[config.mk]
export PLATFORM = ihp-sg13g2
export DESIGN_NAME = ps2_rx
export DESIGN_NICKNAME = d
export VERILOG_FILES = /design/src/rtl/ps2_rx.sv
export SDC_FILE = /design/constraint.sdc
export NUM_CORES = 1
export LEC_CHECK = 0
export BUFFER_PORTS_ARGS = -buffer_cell sg13g2_buf_4
export CAP_MARGIN = 40
export CORE_AREA = 18 18 200 131
export DETAILED_ROUTE_END_ITERATION = 8
export DIE_AREA = 0 0 218 149
export PLACE_DENSITY = 0.67
export SLEW_MARGIN = 30
export SYNTH_ARGS = -nofsm -noshare
export SYNTH_HDL_FRONTEND = slang
export SYNTH_SLANG_ARGS = --single-unit
[constraint.sdc]
create_clock -name clk -period 1.9 [get_ports clk]
set_input_delay 0.095 -clock clk [delete_from_list [all_inputs] [get_ports clk]]
set_output_delay 0.095 -clock clk [all_outputs]
set_load 0.005 [all_outputs]
[src/rtl/ps2_rx.sv]
// rtl/ps2_rx.sv - PS/2 device-to-host receiver with scancode FIFO
module ps2_rx #(
    parameter int FIFO_DEPTH     = 8,
    parameter int FILTER_LEN     = 4,
    parameter int TIMEOUT_CYCLES = 100000
) (
    input  logic        clk,
    input  logic        reset,
    input  logic        ps2_clk,
    input  logic        ps2_data,
    input  logic        ren,
    output logic [15:0] data,
    output logic        ready,
    output logic        frame_err,
    output logic        overflow
);

    localparam int AW = $clog2(FIFO_DEPTH);
    localparam int FW = $clog2(FILTER_LEN + 1);
    localparam int TW = $clog2(TIMEOUT_CYCLES + 1);

    typedef enum logic [1:0] {
        S_IDLE,
        S_DATA,
        S_PARITY,
        S_STOP
    } state_t;

    logic [1:0]    r_clk_sync;
    logic [1:0]    r_data_sync;
    logic          r_clk_filt;
    logic [FW-1:0] r_filt_cnt;

    state_t        r_state;
    logic [2:0]    r_bit_cnt;
    logic [7:0]    r_shift;
    logic          r_parity;
    logic          r_frame_err;
    logic [TW-1:0] r_to_cnt;

    logic [7:0]    r_mem [FIFO_DEPTH];
    logic [AW:0]   r_wptr;
    logic [AW:0]   r_rptr;
    logic          r_overflow;

    logic w_clk_diff;
    logic w_filt_take;
    logic w_fall;
    logic w_bit;
    logic w_good;
    logic w_push;
    logic w_timeout;
    logic w_empty;
    logic w_full;
    logic w_pop;
    logic w_wr;

    // Two-stage synchronisers for both pins; idle bus level is high
    always_ff @(posedge clk or posedge reset) begin
        if (reset) begin
            r_clk_sync  <= 2'b11;
            r_data_sync <= 2'b11;
        end else begin
            r_clk_sync  <= {r_clk_sync[0], ps2_clk};
            r_data_sync <= {r_data_sync[0], ps2_data};
        end
    end

    // A level change is accepted on the FILTER_LEN-th consecutive differing sample
    assign w_clk_diff  = r_clk_sync[1] != r_clk_filt;
    assign w_filt_take = w_clk_diff && (r_filt_cnt == FW'(FILTER_LEN - 1));
    assign w_fall      = w_filt_take && r_clk_filt;
    assign w_bit       = r_data_sync[1];

    // Glitch filter on the synchronised PS/2 clock
    always_ff @(posedge clk or posedge reset) begin
        if (reset) begin
            r_clk_filt <= 1'b1;
            r_filt_cnt <= '0;
        end else if (!w_clk_diff) begin
            r_filt_cnt <= '0;
        end else if (w_filt_take) begin
            r_clk_filt <= r_clk_sync[1];
            r_filt_cnt <= '0;
        end else begin
            r_filt_cnt <= r_filt_cnt + FW'(1);
        end
    end

    // Odd parity: data bits plus parity bit must XOR to 1; stop bit must be 1
    assign w_good    = w_bit && (^{r_shift, r_parity});
    assign w_push    = (r_state == S_STOP) && w_fall && w_good;
    assign w_timeout = (r_state != S_IDLE) && !w_fall && (r_to_cnt == TW'(TIMEOUT_CYCLES));

    // Frame deserialiser with mid-frame inactivity timeout
    always_ff @(posedge clk or posedge reset) begin
        if (reset) begin
            r_state     <= S_IDLE;
            r_bit_cnt   <= 3'd0;
            r_shift     <= 8'h00;
            r_parity    <= 1'b0;
            r_frame_err <= 1'b0;
            r_to_cnt    <= '0;
        end else begin
            r_frame_err <= 1'b0;
            if (r_state == S_IDLE || w_fall || w_timeout) begin
                r_to_cnt <= '0;
            end else begin
                r_to_cnt <= r_to_cnt + TW'(1);
            end

            if (w_timeout) begin
                r_frame_err <= 1'b1;
                r_state     <= S_IDLE;
            end else if (w_fall) begin
                case (r_state)
                    S_IDLE: begin
                        if (!w_bit) begin
                            r_state   <= S_DATA;
                            r_bit_cnt <= 3'd0;
                        end
                    end
                    S_DATA: begin
                        r_shift   <= {w_bit, r_shift[7:1]};
                        r_bit_cnt <= r_bit_cnt + 3'd1;
                        if (r_bit_cnt == 3'd7) begin
                            r_state <= S_PARITY;
                        end
                    end
                    S_PARITY: begin
                        r_parity <= w_bit;
                        r_state  <= S_STOP;
                    end
                    S_STOP: begin
                        if (!w_good) begin
                            r_frame_err <= 1'b1;
                        end
                        r_state <= S_IDLE;
                    end
                    default: r_state <= S_IDLE;
                endcase
            end
        end
    end

    // Pointer MSB distinguishes full from empty when the index bits match
    assign w_empty = r_wptr == r_rptr;
    assign w_full  = (r_wptr[AW] != r_rptr[AW]) && (r_wptr[AW-1:0] == r_rptr[AW-1:0]);
    assign w_pop   = ren && !w_empty;
    assign w_wr    = w_push && (!w_full || w_pop);

    // FIFO pointers and sticky overflow; a same-cycle pop frees room for the push
    always_ff @(posedge clk or posedge reset) begin
        if (reset) begin
            r_wptr     <= '0;
            r_rptr     <= '0;
            r_overflow <= 1'b0;
        end else begin
            if (w_wr) begin
                r_wptr <= r_wptr + (AW+1)'(1);
            end
            if (w_pop) begin
                r_rptr <= r_rptr + (AW+1)'(1);
            end
            if (w_push && w_full && !w_pop) begin
                r_overflow <= 1'b1;
            end
        end
    end

    // FIFO storage; contents are don't-care while pointers say empty
    always_ff @(posedge clk) begin
        if (w_wr) begin
            r_mem[r_wptr[AW-1:0]] <= r_shift;
        end
    end

    assign ready     = !w_empty;
    assign data      = w_empty ? 16'h0000 : {8'h00, r_mem[r_rptr[AW-1:0]]};
    assign frame_err = r_frame_err;
    assign overflow  = r_overflow;

endmodule

== Yosys cells after proc, flatten, opt, wreduce, memory -nomap -nowiden ==
Memory sizes are Yosys's and may differ from the RTL's.
Index checks and enable logic that the tools add are counted.

* Eq/ne operators: 13
* Muxes and demuxes: 17
* Reductions and logical operators: 29
* Bitwise gates (word level): 1
* Add/subtract/negate cells: 5

{| class="wikitable"
|+ Operators by type and width
! operator !! count
|-
| 17-bit by 1-bit adder with 17-bit output, second input constant || 1
|-
| 17-bit == test, second input constant || 1
|-
| 17-bit two-way mux || 1
|-
| 1-bit logical AND || 12
|-
| 3-bit two-way mux || 3
|-
| 3-bit AND reduction || 3
|-
| 9-bit XOR reduction || 1
|-
| 4-bit by 1-bit adder with 4-bit output, second input constant || 2
|-
| 2-bit two-way mux || 4
|-
| 8-bit two-way mux || 1
|-
| 2-bit case mux with 4 select lines || 1
|-
| 3-bit by 1-bit adder with 3-bit output, second input constant || 2
|-
| 1-bit two-way mux || 6
|-
| 3-bit != test, second input constant || 2
|-
| 3-bit case mux with 2 select lines || 1
|-
| 2-bit nonzero test || 3
|-
| 2-bit == test, second input constant || 2
|-
| 4-bit == test || 1
|-
| 1-bit logical NOT || 4
|-
| 4-bit AND reduction || 1
|-
| 3-bit by 2-bit == test with 1-bit output, second input constant || 1
|-
| 3-bit == test || 1
|-
| 3-bit == test, second input constant || 1
|-
| 1-bit logical OR || 3
|-
| 6 further kinds || 7
|}

* Input port bits: 5
* Register bits after elaboration: 49
* Word-level logic and storage cells: 79
* Output and inout bits: 19
* RAM bits: 64
* Memories kept: 1

{| class="wikitable"
|+ Memories
! memory !! words !! bits a word !! rd ports !! clocked after Yosys merged registers in !! write ports !! RTL line !! text
|-
| r_mem || 8 || 8 || 1 || 0 || 1 || 41 || <nowiki>logic [7:0] r_mem [FIFO_DEPTH];</nowiki>
|}

== Logic depth before layout (Yosys ltp) ==
Gate-level depths: netlist (run 1).

* Depth after elaboration: 8
* Depth in mapped cells: 9
* Mapped depth without buffers: 7

== Worst setup path before layout (run 1) ==
OpenSTA, ideal clock, no wires.

* Path type: register to register
* From: reg r_filt_cnt[0]
* To: mem r_mem[4][0]
* Library setup time: 0.122 ns
* Setup slack: 0.455 ns
* Cell stages (with the launch flop): 9
* Data arrival time: 1.323 ns
* Buffers on the path: 2
* Cells stage by stage: dfrbpq_1 > nand3b_1 > buf_4 > nor4_1 > and3_1 > nand3_1 > o21ai_1 > buf_8 > mux2_1

* Longest elaborated chain between the ends: 8

{| class="wikitable"
|+ Ends and longest elaborated chain
! element !! RTL line !! text
|-
| from (decl) || 32 || <nowiki>logic [FW-1:0] r_filt_cnt;</nowiki>
|-
| from (signal assigned) || 86 || <nowiki>r_filt_cnt <= r_filt_cnt + FW'(1);</nowiki>
|-
| 3-bit by 2-bit == test with 1-bit output || 71 || <nowiki>assign w_filt_take = w_clk_diff && (r_filt_cnt == FW'(FILTER_LEN - 1));</nowiki>
|-
| 1-bit logical AND || 71 ||
|-
| 1-bit logical AND || 72 || <nowiki>assign w_fall = w_filt_take && r_clk_filt;</nowiki>
|-
| 1-bit logical AND (2 in a row) || 92 || <nowiki>assign w_push = (r_state == S_STOP) && w_fall && w_good;</nowiki>
|-
| 1-bit logical AND || 150 || <nowiki>assign w_wr = w_push && (!w_full || w_pop);</nowiki>
|-
| 1-bit two-way mux || 173 || <nowiki>if (w_wr) begin</nowiki>
|-
| 1-bit two-way mux (not written as such) || 174 || <nowiki>r_mem[r_wptr[AW-1:0]] <= r_shift;</nowiki>
|-
| to (decl) || 41 ||
|}

No other way between the ends.

== Worst setup path after layout (run 1) ==
* From: reg r_filt_cnt[0]
* To: mem r_mem[4][6]

Same word-level chain as after synthesis.

==> results of run 1 <==
[worst max-delay path, cell delays in order (launching register included)]
cell,delay [ns]
dfrbpq_1,0.21
nand3b_1,0.15
nor4_1,0.23
buf_1,0.15
and3_1,0.15
nand3_1,0.09
o21ai_1,0.10
buf_1,0.26
mux2_1,0.22
[final timing paths]
check,end,cells after the start
worst min-delay path,r_clk_sync[0],2
min in group clk,r_clk_sync[1],0
worst min register to register,r_clk_sync[1],0
worst max register to register,r_mem[4][6],8
max in group asynchronous,r_to_cnt[1],4
worst max-delay path,r_mem[4][6],8
[layout make-up]
type	instances	area, sq um	area share, %
clock buffer	49	1500	12.4
tie	72	523	4.30
clock inverter	15	81.6	0.672
multi-input combinational	273	3770	31.0
sequential	113	5540	45.5
timing repair buffer	69	671	5.52
inverter	12	65.3	0.537
[power groups by stage]
stage,Combinational [mW],Sequential [mW],Clock (mW)
floorplan,0.260,3.40,0
global placement,0.300,3.42,0
detailed placement,0.306,3.43,0
CTS,0.314,3.40,3.51
global route,0.360,3.41,3.68
finish,0.321,3.41,3.49
[layout by cell type (no fill, tap or decap)]
cell	n
nand2b_1	3
xor2_1	13
mux2_1	73
nand2_1	30
buf_8	33
tielo	8
dfrbpq_1	113
and4_1	3
o21ai_1	8
nand3b_1	2
xnor2_1	25
mux4_1	16
nor2_1	29
or2_1	3
a22oi_1	1
and2_1	8
dlygate4sd3_1	3
a221oi_1	1
tiehi	64
buf_16	16
buf_4	18
nor3_1	6
nand3_1	13
inv_1	27
nor2b_1	3
nor4_1	6
nand4_1	12
and3_1	2
buf_2	7
a21oi_1	16
buf_1	41
[sequential cells by signal, indices dropped and copies added (netlist names), 2 cells and up]
signal,cells
r_mem,64
r_state,2
r_data_sync,2
r_wptr,4
r_bit_cnt,3
r_rptr,4
r_filt_cnt,3
r_to_cnt,17
r_shift,8
r_clk_sync,2
[through the flow]
stage               utilization (%)  instance area, sq um  setup slack (ns)  hold WS [ns]  TNS [ns]
finish                         61.1                 12200             0.197        0.0393         0
global route                   61.1                 12200            0.0200        0.0397         0
CTS                            60.9                 12100            0.0477        0.0414         0
detailed placement             52.6                 10500           -0.0347         0.184    -0.241
global placement               52.6                 10500            0.0104         0.185         0
floorplan                         -                 10300             0.455         0.146         0
[cell families (layout without fill, tap and decap cells)]
family / Yosys count / count (layout) / synth area share (%)
DFF: 113 / 113 / 56.4
other: 2 / 72 / 0.148
xor gates and xnor gates: 38 / 38 / 5.62
buffers and inverters: 59 / 145 / 5.04
and+or+nand+nor: 120 / 120 / 10.6
AOI/OAI and AO/OA: 26 / 26 / 2.48
muxes: 89 / 89 / 19.7
[per-layer routing]
| metal | GRT usage [%] | vias to the layer above |
|---|---|---|
| Metal5 | 0 | - |
| Metal1 | - | 1875 |
| Metal2 | 15.5 | 1602 |
| Metal3 | 12.9 | 30 |
| Metal4 | 0 | 0 |
[repair_timing]
item	4_1_cts	5_1_grt
hold endpoints to repair	5	0
setup endpoints to repair	12	26
hold buffers	3	0
setup buffers	1	3
gates cloned	0	0
pin swaps	1	3
gates resized for setup	1	2
==> results.json, run 1 <==
{
  "outcome": "complete, but fails checks",
  "violations": "fanout limit",
  "first_global_vias": 3818,
  "swShare_pct": 17.3,
  "taps": 0,
  "combPwrFrac_pct": 4.4,
  "wl_metal3_um": 8110,
  "antenna_cells": 0,
  "yosysTopAreaCell": "dfrbpq_1",
  "worstPathRequired_ns": 2.14,
  "syn_avg_cell_area_sq_um": 22.0,
  "drive_above_1_share_pct": 12.3,
  "startpoint": "r_filt_cnt[0]",
  "rows": 29,
  "cp-start-kind": "flop",
  "syn2layout_area_growth_pct": 23.8,
  "synth_area_sq_mm": 0.00982,
  "grt_pass1_wl_um": 25600,
  "grt_usage_pct": 7.05,
  "pwr-share-seq_pct": 47.2,
  "start_util_pct": 49.4,
  "hold_class": "in2async",
  "antenna_found_initial": 0,
  "p_leak_nw": 573,
  "drc": 0,
  "die_w_um": 218,
  "metal2_length_um": 7710,
  "overflow": 0,
  "worst_slew_pin_slew_ns": 0.330,
  "synth_common_cells": "113 x dfrbpq_1, 73 x mux2_1, 33 x buf_1",
  "cts_tree": "done",
  "cp_max_fo": 8,
  "yosysMostFrequentCell": "dfrbpq_1",
  "relSlewSlack_pct": 86.9,
  "clockBufferDepth": 3,
  "setup_viol": 0,
  "r2r_start": "r_filt_cnt[0]",
  "fin_skew_ns": 0.0120,
  "p_per_area_mw_per_mm2": 594,
  "dr.first_iter.drc_count": 182,
  "synthCells": 447,
  "core_sq_mm": 0.0199,
  "path_clk_slew_ns": 0.02,
  "maxUsedRoutingLayer": "Metal4",
  "clkLatencyLatePin_ns": 0.37,
  "wl_um": 15900,
  "fmax_ghz": 0.587,
  "nets": 595,
  "via_per_inst": 5.82,
  "r2r_slack_ns": 0.20,
  "synth_ff_type": "dfrbpq_1",
  "synth_area_leaders": "dfrbpq_1 56%, mux2_1 13%, mux4_1 6.2%",
  "max-cap-violations": 0,
  "cts_buffers": 49,
  "cts_root_buffer": "buf_8",
  "dr.pass1.iters": 4,
  "fp.dieArea_sq_mm": 0.0325,
  "period_needed_ns": 1.70,
  "ios": 24,
  "dr_wl_metal4_um": 126,
  "antenna_left": 0,
  "clock_sinks": 113,
  "cp.arrival_ns": 1.94,
  "htreeDepth": 5,
  "die_y_um": 149,
  "report.final.slew_viol_count": 0,
  "fill_cells": 957,
  "grt_max_degree": 17,
  "synth_seq_cells": 113,
  "synthDominantCellAreaShare_pct": 56.4,
  "critPathKind": "reg2reg",
  "cp-end-kind": "flop",
  "period_share_pct": 89.6,
  "hpwl_um": 11200,
  "rsz0062_at_grt": "false",
  "io_buffers": 15,
  "hold_viol_final": 0,
  "clock_power_share_pct": 48.4,
  "gp_congestion": 0.470,
  "yosysSeqAreaShare_pct": 56.4,
  "synth_cell_types": 29,
  "p_sw_mw": 1.25,
  "peakVddDrop_mv": 7.90,
  "stdcell_count": 603,
  "drv_fanout": 1,
  "dp_cells": 532,
  "p_int_mw": 5.97,
  "via_count": 3507,
  "wl_per_cell_um": 26.4,
  "power.total_mw": 7.22,
  "yosys_warnings": 1
}
No activity file was read; power rests on OpenSTA's default activity.
==> inputs of run 2 (changes only) <==
--- a/config.mk
+++ b/config.mk
@@ -10,7 +10,7 @@
 export CORE_AREA = 18 18 200 131
 export DETAILED_ROUTE_END_ITERATION = 8
 export DIE_AREA = 0 0 218 149
-export PLACE_DENSITY = 0.67
+export PLACE_DENSITY = 0.79
 export SLEW_MARGIN = 30
 export SYNTH_ARGS = -nofsm -noshare
 export SYNTH_HDL_FRONTEND = slang
==> results.json, run 2 (synthesis gave the netlist of run 1 again) <==
{
  "cp_max_fo": 8,
  "busiest_layer": "Metal2",
  "largest_register_ff_count": 64,
  "cts_buffers": 49,
  "power.total_mw": 7.21,
  "ios": 24,
  "first_global_vias": 3847,
  "syn2layout_area_growth_pct": 22.8,
  "dpl_worst_slack_ns": 0.0511,
  "worst_slack_ns": 0.167,
  "die_w_um": 218,
  "dr.pass1.iters": 4,
  "hold_class": "in2async",
  "critPathKind": "reg2reg",
  "wl_per_cell_um": 27.7,
  "rows": 29,
  "start_util_pct": 49.4,
  "report.final.slew_viol_count": 0,
  "grt_max_degree": 17,
  "period_share_pct": 91.2,
  "r2r_start": "r_wptr[0]",
  "r2r_slack_ns": 0.17,
  "grt_usage_pct": 7.10,
  "outcome": "complete, but fails checks",
  "dr.first_iter.drc_count": 187,
  "fill_cells": 935,
  "die_y_um": 149,
  "drive_above_1_share_pct": 11.5,
  "wl_um": 16400,
  "cts_root_buffer": "buf_8",
  "relSlewSlack_pct": 75.7,
  "clkLatencyLatePin_ns": 0.37,
  "peakVddDrop_mv": 9.54,
  "overflow": 0,
  "via_count": 3599,
  "core_sq_mm": 0.0199,
  "r2r-end": "r_mem[1][5]",
  "grt.metal4_usage_pct": 0.113,
  "clock_power_share_pct": 48.4,
  "p_sw_mw": 1.24,
  "cts_tree": "done",
  "io_buffers": 15,
  "gp_congestion": 0.471,
  "drc": 0,
  "layout_common_cells": "113 x dfrbpq_1, 73 x mux2_1, 64 x tiehi",
  "antenna_found_initial": 0,
  "finalSetupTns_ns": 0,
  "grtUsagemetal3_pct": 12.3,
  "p_per_area_mw_per_mm2": 598,
  "fin_skew_ns": 0.0120,
  "hold_viol_final": 0,
  "cts_setup_buffers": 0,
  "taps": 0,
  "antenna_cells": 0,
  "drv_fanout": 1,
  "worstPathRequired_ns": 2.14,
  "fp.dieArea_sq_mm": 0.0325,
  "fmax_ghz": 0.577,
  "path_clk_slew_ns": 0.02,
  "via_per_inst": 6.08,
  "hpwl_um": 11300,
  "combPwrFrac_pct": 4.3,
  "clock_sinks": 113,
  "cp-start-kind": "flop",
  "setup_viol": 0,
  "max-cap-violations": 0,
  "cp-end-kind": "flop",
  "violations": "fanout limit",
  "htreeDepth": 5,
  "worst_slew_pin_slew_ns": 0.610,
  "clockBufferDepth": 3,
  "period_needed_ns": 1.73,
  "p_int_mw": 5.97,
  "grt_pass1_wl_um": 25900,
  "pwr-share-seq_pct": 47.3,
  "cp.arrival_ns": 1.98,
  "rsz0062_at_grt": "false",
  "nets": 584,
  "antenna_left": 0,
  "swShare_pct": 17.3,
  "grt_use_metal2_pct": 16.5,
  "mostFrequentLayoutCell": "dfrbpq_1",
  "worstRegToRegCells": 6,
  "p_leak_nw": 584
}
-- run 2: changes by cell type in the layout (fill, tap and decap cells not counted) --
| cell | previous run | this run |
|---|---|---|
| a21oi_1 | 16 | 15 |
| a21oi_2 | 0 | 1 |
| buf_1 | 41 | 38 |
| buf_2 | 7 | 2 |
| buf_4 | 18 | 15 |
| nor4_1 | 6 | 5 |
| nor4_2 | 0 | 1 |
-- run 2: stage by stage --
stage	instances	hold WS, ns	util [%]	instance area [sq um]
floorplan	517	0.146	-	10300
global placement	525	0.184	52.3	10400
detailed placement	525	0.184	52.3	10400
CTS	592	0.0851	60.6	12000
global route	592	0.0813	60.6	12100
finish	592	0.0860	60.6	12100
-- run 2: cell type report --
class	instances	area (sq um)	share of cell area [%]
Clock inverter	15	81.6	0.677
Multi-Input combinational cell	273	3790	31.4
Inverter	12	65.3	0.542
Clock buffer	49	1500	12.5
Tie cell	72	523	4.33
Sequential cell	113	5540	45.9
Timing Repair Buffer	58	561	4.65
-- run 2: what timing repair did --
| action | 4_1_cts | 5_1_grt |
|---|---|---|
| cloned | 0 | 0 |
| hold buffers | 3 | 0 |
| endpoints found under the hold margin | 5 | 0 |
| setup endpoints to repair | 13 | 63 |
| gates resized for setup | 2 | 2 |
-- run 2: routing by layer --
layer,routed length (um),part of all wire (%),vias up
Metal1,-,-,1850
Metal5,0,0,-
Metal3,7980,49,62
Metal2,8050,49,1687
Metal4,367,2.2,0
-- run 2: worst max path at each step --
stage / from / to / slack (ns) / depth (start not counted)
after floorplan: r_filt_cnt[0] / r_mem[4][0] / 0.45 / 8
after global placement: r_shift[7] / r_mem[2][5] / 0.18 / 7
after detailed placement: r_filt_cnt[0] / r_mem[2][3] / 0.05 / 6
after CTS: r_filt_cnt[0] / r_mem[4][6] / 0.008 / 7
after global routing: r_wptr[0] / r_mem[1][5] / 0.02 / 6
final: r_wptr[0] / r_mem[1][5] / 0.17 / 6
-- run 2: critical path: stages (launching register included) --
cell and delay (ns):
dfrbpq_1 0.24, xor2_1 0.13, nor3_1 0.20, and2_1 0.21
nor4_1 0.08, a21oi_1 0.48, mux2_1 0.27
-- run 2: power groups by stage --
stage	registers [mW]	clock network (mW)	logic (mW)
floorplan	3.40	0	0.260
finish	3.41	3.49	0.310
global placement	3.42	0	0.283
CTS	3.41	3.51	0.302
global route	3.42	3.66	0.349
detailed placement	3.43	0	0.295
==> inputs of run 3 (changes only) <==
--- a/config.mk
+++ b/config.mk
@@ -7,9 +7,10 @@
 export LEC_CHECK = 0
 export BUFFER_PORTS_ARGS = -buffer_cell sg13g2_buf_4
 export CAP_MARGIN = 40
-export CORE_AREA = 18 18 200 131
+export CORE_AREA = 25 25 207 138
+export CTS_CLUSTER_SIZE = 4
 export DETAILED_ROUTE_END_ITERATION = 8
-export DIE_AREA = 0 0 218 149
+export DIE_AREA = 0 0 232 163
 export PLACE_DENSITY = 0.79
 export SLEW_MARGIN = 30
 export SYNTH_ARGS = -nofsm -noshare
==> results.json, run 3 (synthesis gave the netlist of run 1 again) <==
{
  "drc": 0,
  "p_int_mw": 5.97,
  "wl_per_cell_um": 27.4,
  "largest_register_ff_count": 64,
  "via_count": 3489,
  "die_w_um": 232,
  "start_util_pct": 49.4,
  "p_leak_nw": 581,
  "htreeDepth": 5,
  "core_sq_mm": 0.0199,
  "worst_slew_pin_slew_ns": 0.342,
  "setup_viol": 0,
  "grt_max_degree": 17,
  "finalSetupTns_ns": 0,
  "peakVddDrop_mv": 12.2,
  "clock_power_share_pct": 48.4,
  "rows": 29,
  "mostFrequentLayoutCell": "dfrbpq_1",
  "nets": 582,
  "cp.arrival_ns": 1.92,
  "cts_tree": "done",
  "clkLatencyLatePin_ns": 0.37,
  "relSlewSlack_pct": 86.4,
  "dr.pass1.iters": 4,
  "max-cap-violations": 0,
  "grt_usage_pct": 5.96,
  "io_buffers": 15,
  "cts_root_buffer": "buf_8",
  "path_clk_slew_ns": 0.03,
  "cts_buffers": 49,
  "holdWs_ns": 0.0957,
  "hold_viol_final": 0,
  "p_per_area_mw_per_mm2": 599,
  "final_area_sq_mm": 0.0120,
  "cp-start-kind": "flop",
  "antenna_left": 0,
  "fp.dieArea_sq_mm": 0.0378,
  "worst_slack_ns": 0.221,
  "hpwl_um": 11300,
  "taps": 0,
  "fmax_ghz": 0.596,
  "drive_above_1_share_pct": 11.5,
  "critical-path-slowest-cell": "dfrbpq_1",
  "p_sw_mw": 1.25,
  "ios": 24,
  "violations": "fanout limit",
  "wl_um": 16100,
  "first_global_vias": 3822,
  "pwr-share-seq_pct": 47.2,
  "dp_cells": 523,
  "antenna_cells": 0,
  "critPathKind": "reg2reg",
  "cts_setup_buffers": 0,
  "syn2layout_area_growth_pct": 22.6,
  "stdcell_count": 590,
  "worstPathCellList": "xor2_1, nor3_1, nand2_1, and2_1, nand4_1, buf_1, mux2_1",
  "cp_max_fo": 8,
  "layout_common_cells": "113 x dfrbpq_1, 73 x mux2_1, 64 x tiehi",
  "outcome": "complete, but fails checks",
  "clockBufferDepth": 3,
  "worstPathRequired_ns": 2.14,
  "postPlaceCellArea_sq_mm": 0.0104,
  "dr.first_iter.drc_count": 150,
  "period_needed_ns": 1.68,
  "rsz0062_at_grt": "false",
  "fill_cells": 940,
  "power.total_mw": 7.21,
  "slowest_delay_ns": 0.31,
  "period_share_pct": 88.4,
  "gp_congestion": 0.503,
  "die_y_um": 163,
  "overflow": 0,
  "hold_class": "in2async",
  "fin_skew_ns": 0.0136,
  "antenna_found_initial": 0,
  "clock_sinks": 113,
  "grt_pass1_wl_um": 26000,
  "final_util_pct": 60.5,
  "swShare_pct": 17.3,
  "drv_fanout": 1,
  "report.final.slew_viol_count": 0,
  "cp-end-kind": "flop",
  "combPwrFrac_pct": 4.3,
  "via_per_inst": 5.91,
  "dpl_worst_slack_ns": 0.132
}
==> run 3: cell types whose count changed in the layout (fill, tap and decap cells not counted) <==
cell,change
a21oi_1,+1
a21oi_2,-1
buf_2,+1
buf_1,-3
==> run 3: final timing paths <==
| check | start | to | slack [ns] | depth (start not counted) |
|---|---|---|---|---|
| worst max-delay path | r_rptr[1] | r_mem[5][5] | 0.22 | 7 |
| min in group clk | r_clk_sync[0] | r_clk_sync[1] | 0.19 | 0 |
| worst min register to register | r_clk_sync[0] | r_clk_sync[1] | 0.19 | 0 |
| max in group asynchronous | reset | r_shift[6] | 1.28 | 4 |
| worst min-delay path | reset | r_bit_cnt[0] | 0.1 | 2 |
| worst max register to register | r_rptr[1] | r_mem[5][5] | 0.22 | 7 |
==> run 3: power by group through the flow <==
| stage | Sequential, mW | Combinational [mW] | Clock [mW] |
|---|---|---|---|
| finish | 3.41 | 0.313 | 3.49 |
| global placement | 3.42 | 0.285 | 0 |
| CTS | 3.41 | 0.306 | 3.51 |
| detailed placement | 3.43 | 0.293 | 0 |
| global route | 3.41 | 0.353 | 3.65 |
| floorplan | 3.40 | 0.260 | 0 |
==> run 3: what timing repair did <==
item                                    CTS  global route
gates resized for setup                   1             2
endpoints found under the hold margin     5             0
hold buffers                              3             0
endpoints found under the setup margin    5            16
==> run 3: final cells by class <==
type | instances | area [sq um] | share of cell area [%]
timing repair buffer | 56 | 548 | 4.55
sequential | 113 | 5540 | 46.0
multi-input combinational | 273 | 3780 | 31.4
clock inverter | 15 | 81.6 | 0.678
clock buffer | 49 | 1500 | 12.5
tie | 72 | 523 | 4.34
inverter | 12 | 65.3 | 0.542
==> run 3: routing by layer <==
metal	up-vias	track usage (%)	routed length, um
Metal1	1848	-	-
Metal5	-	0	0
Metal3	55	10.3	7790
Metal2	1586	13.9	8160
Metal4	0	0	198
==> run 3: worst max-delay path, delay by kind of cell, from the launching register on <==
kind                   cells  cell delay (ns)
buffers and inverters      1             0.30
flip-flops                 1             0.31
multiplexers               1             0.24
XOR/XNOR                   1             0.12
AND/OR/NAND/NOR            4             0.58
